--- config.mk ---
export PLATFORM = asap7
export DESIGN_NAME = hazard_ctrl_v2
export DESIGN_NICKNAME = d
export VERILOG_FILES = /design/src/rtl/hazard_pkg.sv /design/src/rtl/hazard_downcnt.sv /design/src/rtl/hazard_ctrl_v2.sv
export SDC_FILE = /design/constraint.sdc
export NUM_CORES = 1
export LEC_CHECK = 0
export BUFFER_PORTS_ARGS = -buffer_cell BUFx4_ASAP7_75t_R
export CAP_MARGIN = 20
export CELL_PAD_IN_SITES_DETAIL_PLACEMENT = 1
export CELL_PAD_IN_SITES_GLOBAL_PLACEMENT = 1
export CORE_MARGIN = 2
export CORE_UTILIZATION = 25
export CORNER = BC
export CTS_BUF_LIST = BUFx2_ASAP7_75t_R
export CTS_CLUSTER_DIAMETER = 10
export DETAILED_ROUTE_END_ITERATION = 16
export GPL_TIMING_DRIVEN = 0
export PLACE_DENSITY_LB_ADDON = 0.3
export SLEW_MARGIN = 25
export SYNTH_ARGS = -nofsm -noshare
export SYNTH_HDL_FRONTEND = slang
export SYNTH_SLANG_ARGS = --single-unit
export TNS_END_PERCENT = 30
--- constraint.sdc ---
# times in ps, capacitances in fF
create_clock -name Clk -period 230 [get_ports Clk]
set_input_delay 46 -clock Clk [delete_from_list [all_inputs] [get_ports Clk]]
set_output_delay 46 -clock Clk [all_outputs]
set_load 1 [all_outputs]
--- src/rtl/hazard_pkg.sv ---
`default_nettype none
// ============================================================================
//  Module   : hazard_pkg
//  Purpose  : Shared constants and types for the pipeline hazard controller.
//             MIPS opcode/funct values that trigger mult/div hazards, the
//             controller FSM encoding, and a counter-width helper.
//  Ports    : none (package)
//  Revision : 1.0  initial release
// ============================================================================
package hazard_pkg;

   localparam logic [5:0] OP_RTYPE = 6'b000000;
   localparam logic [5:0] FN_MFHI  = 6'b010000;
   localparam logic [5:0] FN_MFLO  = 6'b010010;
   localparam logic [5:0] FN_MULT  = 6'b011000;
   localparam logic [5:0] FN_MULTU = 6'b011001;
   localparam logic [5:0] FN_DIV   = 6'b011010;
   localparam logic [5:0] FN_DIVU  = 6'b011011;

   typedef enum logic [1:0] {
      RUN      = 2'd0,
      LD_STALL = 2'd1,
      FLUSH    = 2'd2
   } hz_state_t;

   // Bits needed to hold values 0..max_val; never less than one bit so a
   // zero-valued parameter still yields a legal vector.
   function automatic int cnt_w(input int max_val);
      int w;
      w = 1;
      while ((1 << w) <= max_val) begin
         w = w + 1;
      end
      return w;
   endfunction

endpackage
`default_nettype wire

--- src/rtl/hazard_downcnt.sv ---
`default_nettype none
// ============================================================================
//  Module   : hazard_downcnt
//  Purpose  : Loadable down counter that stops at zero. Used for the load
//             bubble count, the post-redirect flush count and the mult/div
//             busy window.
//  Ports    : Clk      - clock, rising edge
//             Reset    - synchronous active-high clear
//             load     - load load_val on the next edge (wins over dec)
//             load_val - value to load
//             dec      - decrement on the next edge (holds at zero)
//             zero     - counter currently zero
//             last     - counter currently one (final active cycle)
//  Revision : 1.0  initial release
// ============================================================================
module hazard_downcnt #(
   parameter int W = 1
) (
   input  logic         Clk,
   input  logic         Reset,
   input  logic         load,
   input  logic [W-1:0] load_val,
   input  logic         dec,
   output logic         zero,
   output logic         last
);

   localparam logic [W-1:0] C_ONE = W'(1);

   logic [W-1:0] count_q;
   logic [W-1:0] count_d;

   always_comb begin
      count_d = count_q;
      if (load) begin
         count_d = load_val;
      end else if (dec && (count_q != '0)) begin
         count_d = count_q - C_ONE;
      end
   end

   always_ff @(posedge Clk) begin
      if (Reset) begin
         count_q <= '0;
      end else begin
         count_q <= count_d;
      end
   end

   assign zero = (count_q == '0);
   assign last = (count_q == C_ONE);

endmodule
`default_nettype wire

--- src/rtl/hazard_ctrl_v2.sv ---
`default_nettype none
// ============================================================================
//  Module   : hazard_ctrl_v2
//  Purpose  : Pipeline hazard controller for the 5-stage MIPS datapath.
//             Inserts multi-cycle load-use bubbles, blocks mult/div-dependent
//             instructions during the busy window and flushes IF/ID (and
//             ID/EX on the redirect cycle) after a control redirect.
//             All hazard outputs are combinational from state and inputs.
//  Ports    : Clk, Reset           - clock / synchronous active-high reset
//             IF_ID_Instr          - instruction in ID
//             ID_EX_Rt             - destination register of the EX instr
//             ID_EX_MemRead        - EX instruction is a load
//             MD_Start             - mult/div issued from EX this cycle
//             Redirect             - EX resolved a control transfer
//             PCWrite, IF_ID_Write - pipeline front-end enables
//             IF_ID_Flush          - zero IF/ID on the next edge
//             ID_EX_Flush          - bubble into ID/EX on the next edge
//             StallActive          - a stall bubble is inserted this cycle
//             StallCount           - saturating stall-cycle count (option)
//             FlushCount           - saturating redirect count (option)
//  Option   : define HAZARD_STATS_EN to add StallCount/FlushCount.
//  Revision : 1.0  initial release
// ============================================================================
module hazard_ctrl_v2
   import hazard_pkg::*;
#(
   parameter int REG_W       = 5,
   parameter int LOAD_STALL  = 1,
   parameter int MD_LAT      = 4,
   parameter int EXTRA_FLUSH = 0
) (
   input  logic             Clk,
   input  logic             Reset,
   input  logic [31:0]      IF_ID_Instr,
   input  logic [REG_W-1:0] ID_EX_Rt,
   input  logic             ID_EX_MemRead,
   input  logic             MD_Start,
   input  logic             Redirect,
   output logic             PCWrite,
   output logic             IF_ID_Write,
   output logic             IF_ID_Flush,
   output logic             ID_EX_Flush,
   output logic             StallActive
`ifdef HAZARD_STATS_EN
   ,
   output logic [31:0]      StallCount,
   output logic [31:0]      FlushCount
`endif
);

   localparam int LD_W = cnt_w(LOAD_STALL);
   localparam int FL_W = cnt_w(EXTRA_FLUSH);
   localparam int MD_W = cnt_w(MD_LAT);

   // The detection cycle is the first bubble, so the FSM only counts the rest.
   localparam logic [LD_W-1:0] C_LD_RELOAD = LD_W'(LOAD_STALL - 1);
   localparam logic [FL_W-1:0] C_FL_RELOAD = FL_W'(EXTRA_FLUSH);
   localparam logic [MD_W-1:0] C_MD_RELOAD = MD_W'(MD_LAT);

   hz_state_t state_q;
   hz_state_t state_d;

   logic            ld_load, ld_dec, ld_zero, ld_last;
   logic [LD_W-1:0] ld_val;
   logic            fl_load, fl_dec, fl_zero, fl_last;
   logic            md_zero, md_last_unused;
   logic            stall;

   // ------------------------------------------------------------------
   // Instruction decode
   // ------------------------------------------------------------------
   logic [5:0]       opcode;
   logic [5:0]       funct;
   logic [REG_W-1:0] rs_addr;
   logic [REG_W-1:0] rt_addr;
   logic             lu_hazard;
   logic             md_op;
   logic             md_hazard;
   logic             unused_instr_bits;

   assign opcode  = IF_ID_Instr[31:26];
   assign funct   = IF_ID_Instr[5:0];
   assign rs_addr = REG_W'(IF_ID_Instr[25:21]);
   assign rt_addr = REG_W'(IF_ID_Instr[20:16]);
   assign unused_instr_bits = ^IF_ID_Instr[15:6];

   // Register $0 is hard-wired, so a load "into" it never creates a hazard.
   assign lu_hazard = ID_EX_MemRead && (ID_EX_Rt != '0) &&
                      ((ID_EX_Rt == rs_addr) || (ID_EX_Rt == rt_addr));

   assign md_op = (opcode == OP_RTYPE) &&
                  ((funct == FN_MFHI) || (funct == FN_MFLO) ||
                   (funct == FN_MULT) || (funct == FN_MULTU) ||
                   (funct == FN_DIV)  || (funct == FN_DIVU));

   assign md_hazard = !md_zero && md_op;

   // ------------------------------------------------------------------
   // Counters
   // ------------------------------------------------------------------
   hazard_downcnt #(.W(LD_W)) u_ld_cnt (
      .Clk      (Clk),
      .Reset    (Reset),
      .load     (ld_load),
      .load_val (ld_val),
      .dec      (ld_dec),
      .zero     (ld_zero),
      .last     (ld_last)
   );

   hazard_downcnt #(.W(FL_W)) u_fl_cnt (
      .Clk      (Clk),
      .Reset    (Reset),
      .load     (fl_load),
      .load_val (C_FL_RELOAD),
      .dec      (fl_dec),
      .zero     (fl_zero),
      .last     (fl_last)
   );

   // The mult/div op is architecturally real, so its window keeps running
   // through redirects and flushes; a new issue restarts the window.
   hazard_downcnt #(.W(MD_W)) u_md_cnt (
      .Clk      (Clk),
      .Reset    (Reset),
      .load     (MD_Start),
      .load_val (C_MD_RELOAD),
      .dec      (1'b1),
      .zero     (md_zero),
      .last     (md_last_unused)
   );

   // ------------------------------------------------------------------
   // FSM next state and hazard outputs
   // ------------------------------------------------------------------
   always_comb begin
      state_d     = state_q;
      PCWrite     = 1'b1;
      IF_ID_Write = 1'b1;
      IF_ID_Flush = 1'b0;
      ID_EX_Flush = 1'b0;
      StallActive = 1'b0;
      stall       = 1'b0;
      ld_load     = 1'b0;
      ld_val      = '0;
      ld_dec      = 1'b0;
      fl_load     = 1'b0;
      fl_dec      = 1'b0;

      if (Reset) begin
         state_d = RUN;
      end else if (Redirect) begin
         IF_ID_Flush = 1'b1;
         ID_EX_Flush = 1'b1;
         // Pending load bubbles belonged to a wrong-path instruction.
         ld_load     = 1'b1;
         ld_val      = '0;
         if (EXTRA_FLUSH > 0) begin
            state_d = FLUSH;
            fl_load = 1'b1;
         end else begin
            state_d = RUN;
         end
      end else begin
         unique case (state_q)
            FLUSH: begin
               // ID holds a squashed slot: hazards against it are meaningless.
               IF_ID_Flush = 1'b1;
               fl_dec      = 1'b1;
               if (fl_last || fl_zero) begin
                  state_d = RUN;
               end
            end
            LD_STALL: begin
               stall  = 1'b1;
               ld_dec = 1'b1;
               if (ld_last || ld_zero) begin
                  state_d = RUN;
               end
            end
            RUN: begin
               if (lu_hazard) begin
                  stall = 1'b1;
                  if (LOAD_STALL > 1) begin
                     state_d = LD_STALL;
                     ld_load = 1'b1;
                     ld_val  = C_LD_RELOAD;
                  end
               end else if (md_hazard) begin
                  stall = 1'b1;
               end
            end
            default: begin
               state_d = RUN;
            end
         endcase
      end

      if (stall) begin
         PCWrite     = 1'b0;
         IF_ID_Write = 1'b0;
         ID_EX_Flush = 1'b1;
         StallActive = 1'b1;
      end
   end

   always_ff @(posedge Clk) begin
      if (Reset) begin
         state_q <= RUN;
      end else begin
         state_q <= state_d;
      end
   end

`ifdef HAZARD_STATS_EN
   // ------------------------------------------------------------------
   // Saturating statistics
   // ------------------------------------------------------------------
   logic [31:0] stall_count_q, stall_count_d;
   logic [31:0] flush_count_q, flush_count_d;

   always_comb begin
      stall_count_d = stall_count_q;
      flush_count_d = flush_count_q;
      if (StallActive && (stall_count_q != 32'hFFFF_FFFF)) begin
         stall_count_d = stall_count_q + 32'd1;
      end
      if (Redirect && (flush_count_q != 32'hFFFF_FFFF)) begin
         flush_count_d = flush_count_q + 32'd1;
      end
   end

   always_ff @(posedge Clk) begin
      if (Reset) begin
         stall_count_q <= 32'd0;
         flush_count_q <= 32'd0;
      end else begin
         stall_count_q <= stall_count_d;
         flush_count_q <= flush_count_d;
      end
   end

   assign StallCount = stall_count_q;
   assign FlushCount = flush_count_q;
`endif

endmodule
`default_nettype wire

==> results of run 1 <==
## power breakdown
group / internal [W] / leakage (nW) / switching (W)
combinational: 0.0000300 / 6.20 / 0.0000106
sequential: 0.0000207 / 0.487 / 0.00000112
clock: 0.0000227 / 0.174 / 0.0000106
## worst max-delay path by stage
stage | from | endpoint | slack (ps) | cells past startpoint
floorplan | ID_EX_Rt[0] | PCWrite | 42 | 5
global placement | ID_EX_Rt[1] | PCWrite | 5 | 7
detailed placement | ID_EX_Rt[1] | PCWrite | 4 | 7
CTS | ID_EX_Rt[1] | PCWrite | 4 | 7
global route | ID_EX_Rt[0] | PCWrite | 2 | 7
finish | ID_EX_Rt[1] | PCWrite | 5 | 7
## cells by family after synthesis
group | Yosys count | synth area share [%]
AO/OA/AOI/OAI | 9 | 21.3
XOR/XNOR | 10 | 31.5
buffers and inverters | 7 | 6.46
flip-flops | 3 | 16.9
AND/OR/NAND/NOR | 13 | 23.9
## worst max-delay path, delay by kind of cell
family	cells	cell delay, ps
xor gates and xnor gates	1	20
and+or+nand+nor	1	29
buffers and inverters	3	50
AOI/OAI and AO/OA	2	33
## synth_stat cells
cell	instances	share of area, %
AND2x2	1	1.7
AND3x1	3	5.1
AND5x1	2	4.5
AOI21x1	1	2.2
BUFx2	1	1.4
DFFHQNx1	3	17
INVx1	6	5.1
NOR2x1	4	6.7
OA211x2	3	6.7
OA21x2	3	5.9
OA31x2	1	4.2
OAI21x1	1	2.2
OR3x1	1	1.7
OR4x1	1	2.0
OR5x1	1	2.2
XNOR2x1	2	6.7
XNOR2x2	8	25
## final cells by class
type | instances | area (um2) | area share (%)
Multi-Input combinational cell | 32 | 3.98 | 39.9
Timing Repair Buffer | 35 | 3.57 | 35.8
Tap cell | 32 | 0.933 | 9.34
Sequential cell | 3 | 0.875 | 8.76
Clock buffer | 4 | 0.292 | 2.92
Inverter | 6 | 0.262 | 2.63
Buffer | 1 | 0.0729 | 0.730
## metal layers
layer	vias up	wire length [um]	global-route usage [%]
M1	220	-	-
M4	13	40	3.57
M3	44	69	5.49
M5	0	15	2.08
M7	-	0	0
M2	236	59	4.82
M6	0	0	0
## stage by stage
step | util, % | cell area [um2] | setup WS (ps)
6_report | 51.6 | 9.99 | 5.00
4_1_cts | 51.6 | 9.99 | 3.96
2_1_floorplan | - | 5.19 | 42.2
3_5_place_dp | 50.1 | 9.70 | 3.91
5_1_grt | 51.6 | 9.99 | 1.84
3_3_place_gp | 50.1 | 9.70 | 4.65
==> impl_metrics.toml, run 1 <==
[route]
drtIter0Drc = 2
totalWireLength_um = 183
vias_per_cell = 4.54
dr.pass1.iters = 2
vias = 513
drc = 0
antenna_left = 0
wl_per_cell_um = 1.62

[cells_and_area]
diodes = 0
final_cells = 113
final_common_cell = "BUFx4"
syn_to_final_growth_pct = 92.4
reg_top3 = "u_md_cnt.count_q: 3 flops"
fillers = 146
top_register = "u_md_cnt.count_q"
drive_gt1_share_pct = 69.1
largest_register_ffs = 3
layout_common_cells = "BUFx4 (35), XNOR2x2 (8), INVx1 (6)"
nets = 124

[die]
fp-row-count = 16
start_util_pct = 26.8
dieArea_um2 = 73.2
core_um2 = 19.4
ios = 47
die_w_um = 8.56
fp.dieH_um = 8.56

[clock_network]
cts_sinks = 3
postCtsSetupRepairBufs = 0
clk_path_buf_depth = 2
clock-root-buffer = "BUFx2"
cts_resized = 0
clkTransAtPathRegs_ps = 7
clock_latency_ps = 25
cts_tree = "built"
hold_buffers = 0
cts_buffers = 3
htreeDepth = 1

[global_routing]
track_usage_pct = 3.18
grt_pass1_vias = 594
grt_pass1_wl_um = 292
grt-ovfl-total = 0
grt_max_degree = 6

[sta]
slew_headroom_pct = 88.1
skew_ps = 0.669
finalCriticalPeriod_ps = 225
tightest_slew_ps = 38.1
finalHoldViolations = 0
fmax_mhz = 4440
holdWs_ps = 43.0
maxSlewViolCount = 0
setup_viol = 0
fin_crit_sh_pct = 97.8
setup-tns-final_ps = 0
rsz0062_at_grt = "no"

[critical_path]
r2r-start = "u_md_cnt.count_q[2]$_SDFFE_PP0P_"
crit_fanout = 3
critPathKind = "in2out"
cp_slowest_stage_delay_ps = 29
crit_arrival_ps = 179
cp_slowest_cell = "AND5x1"
worst-r2r-cell-count = 3
r2r-end = "u_md_cnt.count_q[1]$_SDFFE_PP0P_"
startpoint_type = "primary input"
rrSetupSlack_ps = 132
cpMostUsedCell = "BUFx4"
cp.required_ps = 184
crit_chain = "BUFx4 -> XNOR2x2 -> AND5x1 -> OA211x2 -> OAI21x1 -> BUFx2 -> BUFx4"
end_kind = "primary output"

[yosys]
ys_warn_count = 1
avgSynthCellArea_um2 = 0.124
ys_seq_area_share_pct = 16.9
ys_seq_elements = 3
postSynthCellCount = 42
synthDistinctLibCells = 17
syn-num-nets = 84
syn_area_um2 = 5.19

[power_and_ir_drop]
p_total_w = 0.0000957
pwr_density_cell_nw_per_um2 = 9580
p_leak_nw = 6.86
irDropWorstVdd_mv = 3.32

[min_path]
hold_depth = 2
min_delay_worst_endpoint = "u_md_cnt.count_q[2]$_SDFFE_PP0P_"
hp-class = "in2reg"
hp-start = "MD_Start"

[place]
gp_congestion = 0.482
io_buffers = 35
detailed_place_hpwl_um = 176
dp.cells = 109

[job]
drv_cap = 0

[outcome]
status = "finished, final reports clean"
(Power assumes the default switching activity.)
==> inputs of run 2 (changes only) <==
- CTS_BUF_LIST: BUFx2_ASAP7_75t_R -> BUFx8_ASAP7_75t_R
- SETUP_SLACK_MARGIN: default -> 15.0
==> run 2 against run 1 <==
Compared with the run above:
- hold slack got worse by 5.0 ps
- wire length is 6.0% higher
- clock skew shrank 0.31 ps
- die area unchanged
- clock power increased by 120%
- largest power group is now the clock network
- sequential cell count did not move
==> impl_metrics.toml, run 2 (same netlist as run 1, synthesis figures left out) <==
[outcome]
status = "finished, final reports clean"

[route]
totalWireLength_um = 194
wl_per_cell_um = 1.67
antenna_left = 0
dr.pass1.iters = 1
vias_per_cell = 4.65
vias = 539
drtIter0Drc = 0
drc = 0

[sta]
fin_crit_sh_pct = 92.3
fmax_mhz = 4710
finalCriticalPeriod_ps = 212
skew_ps = 0.356
finalHoldViolations = 0
rsz0062_at_grt = "no"
setup_viol = 0
setup-tns-final_ps = 0
maxSlewViolCount = 0
tightest_slew_ps = 25.7
slew_headroom_pct = 92.0

[critical_path]
startpoint_type = "primary input"
crit_fanout = 3
r2r-start = "u_md_cnt.count_q[0]$_SDFFE_PP0P_"
r2r-end = "u_md_cnt.count_q[1]$_SDFFE_PP0P_"
crit_arrival_ps = 166
cp.required_ps = 184
rrSetupSlack_ps = 132
critPathKind = "in2out"
worst-r2r-cell-count = 3
end_kind = "primary output"

[job]
drv_cap = 0

[die]
die_w_um = 8.56
fp-row-count = 16
ios = 47
core_um2 = 19.4
fp.dieH_um = 8.56
dieArea_um2 = 73.2
start_util_pct = 26.8

[clock_network]
htreeDepth = 1
clock-root-buffer = "BUFx8"
clock_latency_ps = 30
clk_path_buf_depth = 2
clkTransAtPathRegs_ps = 7
cts_tree = "built"
cts_buffers = 3
cts_sinks = 3
hold_buffers = 0

[min_path]
hold_depth = 2
min_delay_worst_endpoint = "u_md_cnt.count_q[2]$_SDFFE_PP0P_"
hp-class = "in2reg"
hp-start = "MD_Start"

[cells_and_area]
final_common_cell = "BUFx4"
diodes = 0
nets = 127
reg_top3 = "u_md_cnt.count_q: 3 flops"
layout_common_cells = "BUFx4 (21), BUFx4f (13), XNOR2x2 (8)"
final_cell_area_um2 = 10.8
fin_util_pct = 55.8
syn_to_final_growth_pct = 108
drive_gt1_share_pct = 71.4
fillers = 151
largest_register_ffs = 3
top_register = "u_md_cnt.count_q"

[place]
gp_congestion = 0.482
place_area_um2 = 9.70
detailed_place_hpwl_um = 176
io_buffers = 35

[power_and_ir_drop]
switchingPower_w = 0.0000250
pwr_density_cell_nw_per_um2 = 12600
power.share.combinational_pct = 31.2
intPower_w = 0.000112
clock_power_share_pct = 52.9
sw_frac_of_total_pct = 18.3
p_leak_nw = 7.98
p_seq_share_pct = 15.9
irDropWorstVdd_mv = 5.18

[global_routing]
grt_pass1_vias = 586
grt_pass1_wl_um = 299
track_usage_pct = 3.29
grt_max_degree = 6
grt-ovfl-total = 0
[run 2: metal layers]
metal | routed length, um | global-route usage, %
M6 | 0 | 0
M5 | 15 | 2.08
M4 | 41 | 4.00
M7 | 0 | 0
M2 | 63 | 4.96
M3 | 74 | 5.53
[run 2: worst max-delay path by stage]
stage	start	endpoint	depth (start not counted)
2_1_floorplan	ID_EX_Rt[0]	PCWrite	5
3_3_place_gp	ID_EX_Rt[1]	PCWrite	7
3_5_place_dp	ID_EX_Rt[1]	PCWrite	7
4_1_cts	u_md_cnt.count_q[1]$_SDFFE_PP0P_	PCWrite	6
5_1_grt	u_md_cnt.count_q[2]$_SDFFE_PP0P_	PCWrite	6
6_report	IF_ID_Instr[22]	PCWrite	7
[run 2: power by group through the flow]
| stage | Clock (W) | Combinational [W] | Sequential [W] |
|---|---|---|---|
| after floorplan | 0 | 0.0000172 | 0.0000221 |
| after global placement | 0 | 0.0000406 | 0.0000223 |
| after detailed placement | 0 | 0.0000410 | 0.0000223 |
| after CTS | 0.0000727 | 0.0000415 | 0.0000219 |
| after global routing | 0.0000752 | 0.0000440 | 0.0000217 |
| final | 0.0000723 | 0.0000426 | 0.0000217 |
[run 2: cell type report]
class,instances,area (um2),share of cell area (%)
flip-flops and latches,3,0.904,8.37
clock inverters,1,0.0437,0.405
clock buffers,3,0.525,4.86
multi-input cells,32,3.98,36.8
plain buffers,1,0.0875,0.810
inverters,6,0.262,2.43
repair buffers,38,4.07,37.7
well taps,32,0.933,8.64
[run 2: critical path: stages]
cell and delay (ps):
BUFx4 16, XNOR2x2 20, AND5x1 25, OA211x2 24, OAI21x1 9, BUFx3 15, BUFx6f 11
[run 2: per-stage QoR]
stage | hold WS, ps | power [W] | setup WS (ps) | std cells
3_5_place_dp | 51.7 | 0.0000632 | 3.91 | 109
2_1_floorplan | 49.9 | 0.0000393 | 42.2 | 42
4_1_cts | 37.5 | 0.000136 | 15.4 | 113
3_3_place_gp | 51.9 | 0.0000629 | 4.65 | 109
5_1_grt | 37.6 | 0.000141 | 13.5 | 116
6_report | 38.0 | 0.000137 | 17.8 | 116
[run 2: repair_timing]
action | in CTS | in global routing
resized for setup | 14 | 4
setup buffers | 0 | 3
pin swaps | 11 | 5
setup endpoints to repair | 3 | 3
==> inputs of run 3 (changes only) <==
- CELL_PAD_IN_SITES_DETAIL_PLACEMENT: 1 -> default
- CELL_PAD_IN_SITES_GLOBAL_PLACEMENT: 1 -> default
- CORE_AREA: default -> 2 2 6.1 6.3
- CORE_MARGIN: 2 -> default
- CORE_UTILIZATION: 25 -> default
- DIE_AREA: default -> 0 0 8.1 8.3
==> run 3 against run 2 <==
Compared with the run above:
- clock skew down 0.059 ps
- non-clock buffer count down 1
- sequential power about the same
- sequential share of layout area up 0.15 points
- via count down 3.9%
- critical path type unchanged
- critical endpoint unchanged
- largest power group unchanged
- highest routed layer unchanged
==> impl_metrics.toml, run 3 (same netlist as run 1, synthesis figures left out) <==
[clock_network]
clock_latency_ps = 30
cts_tree = "built"
hold_buffers = 0
clock-root-buffer = "BUFx8"
cts_buffers = 3
clkTransAtPathRegs_ps = 7
htreeDepth = 1
cts_sinks = 3
clk_path_buf_depth = 2

[sta]
setup_viol = 0
finalCriticalPeriod_ps = 214
skew_ps = 0.297
tightest_slew_ps = 26.4
maxSlewViolCount = 0
fin_crit_sh_pct = 92.9
rsz0062_at_grt = "yes"
finalHoldViolations = 0
slew_headroom_pct = 91.7
setup-tns-final_ps = 0
holdWs_ps = 37.7
fmax_mhz = 4680

[global_routing]
grt_pass1_wl_um = 273
track_usage_pct = 3.21
grt-ovfl-total = 0
grt_pass1_vias = 575
grt_max_degree = 6

[cells_and_area]
largest_register_ffs = 3
diodes = 0
final_common_cell = "BUFx4"
drive_gt1_share_pct = 71.1
reg_top3 = "u_md_cnt.count_q: 3 flops"
nets = 126
layout_common_cells = "BUFx4 (24), BUFx4f (10), XNOR2x2 (8)"
fillers = 99
syn_to_final_growth_pct = 105
top_register = "u_md_cnt.count_q"

[die]
core_um2 = 16.2
fp-row-count = 15
ios = 47
die_w_um = 8.10
start_util_pct = 32.1
dieArea_um2 = 67.2
fp.dieH_um = 8.30

[route]
drtIter0Drc = 2
wl_per_cell_um = 1.49
drc = 0
antenna_left = 0
totalWireLength_um = 168
vias = 518
dr.pass1.iters = 2
vias_per_cell = 4.58

[critical_path]
critPathKind = "in2out"
crit_fanout = 3
cp.required_ps = 184
end_kind = "primary output"
crit_arrival_ps = 168
startpoint_type = "primary input"

[min_path]
hp-class = "in2reg"

[power_and_ir_drop]
p_leak_nw = 7.81
irDropWorstVdd_mv = 3.63
p_total_w = 0.000136
pwr_density_cell_nw_per_um2 = 12800

[place]
gp_congestion = 0.475
detailed_place_hpwl_um = 159
io_buffers = 35

[job]
drv_cap = 0

[outcome]
status = "finished, final reports clean"
-- run 3: cell count changes in the layout (fill, tap and decap cells not counted), sizes merged --
cell and change:
BUF -1
-- run 3: final timing paths --
check	slack (ps)	end	start	cells past startpoint
setup / recovery	16	PCWrite	IF_ID_Instr[17]	7
hold / removal	38	u_md_cnt.count_q[2]$_SDFFE_PP0P_	MD_Start	2
setup reg to reg	131	u_md_cnt.count_q[2]$_SDFFE_PP0P_	u_md_cnt.count_q[1]$_SDFFE_PP0P_	3
hold reg to reg	52	u_md_cnt.count_q[2]$_SDFFE_PP0P_	u_md_cnt.count_q[2]$_SDFFE_PP0P_	2
-- run 3: power by group --
group / switching, W / total (W) / internal (W) / leakage [nW]
clock network: 0.0000124 / 0.0000719 / 0.0000595 / 0.473
logic: 0.0000109 / 0.0000417 / 0.0000308 / 6.76
registers: 0.00000108 / 0.0000220 / 0.0000209 / 0.575
total: 0.0000243 / 0.000136 / 0.000111 / 7.81
-- run 3: final cells by class --
cell class | instances | area (um2) | share of cell area [%]
Buffer | 1 | 0.0875 | 0.824
Multi-Input combinational cell | 32 | 3.98 | 37.5
Clock inverter | 1 | 0.0437 | 0.412
Clock buffer | 3 | 0.525 | 4.95
Inverter | 6 | 0.262 | 2.47
Sequential cell | 3 | 0.904 | 8.52
Tap cell | 30 | 0.875 | 8.24
Timing Repair Buffer | 37 | 3.94 | 37.1
-- run 3: stage by stage --
step	cell area [um2]	instances	setup WS, ps	utilization [%]
finish	10.6	113	16.3	65.6
global route	10.6	113	13.6	65.6
CTS	10.4	111	15.3	64.3
detailed placement	9.64	107	4.39	59.5
global placement	9.64	107	4.68	59.5
floorplan	5.19	42	42.2	-
-- run 3: routing by layer --
layer | GRT usage [%] | routed length (um)
M4 | 2.22 | 26
M7 | 0 | 0
M3 | 5.06 | 57
M2 | 6.25 | 65
M6 | 0 | 0
M5 | 2.55 | 19
-- run 3: worst max-delay path, stage by stage --
cell and delay, ps:
BUFx4 16, XNOR2x2 20, AND5x1 26, OA211x2 24, OAI21x1 9, BUFx3 15, BUFx6f 11
-- run 3: timing repair --
action                     4_1_cts  5_1_grt
setup endpoints to repair        3        3
setup buffers                    0        2
gates resized for setup         13        2
pin swaps                       12        1
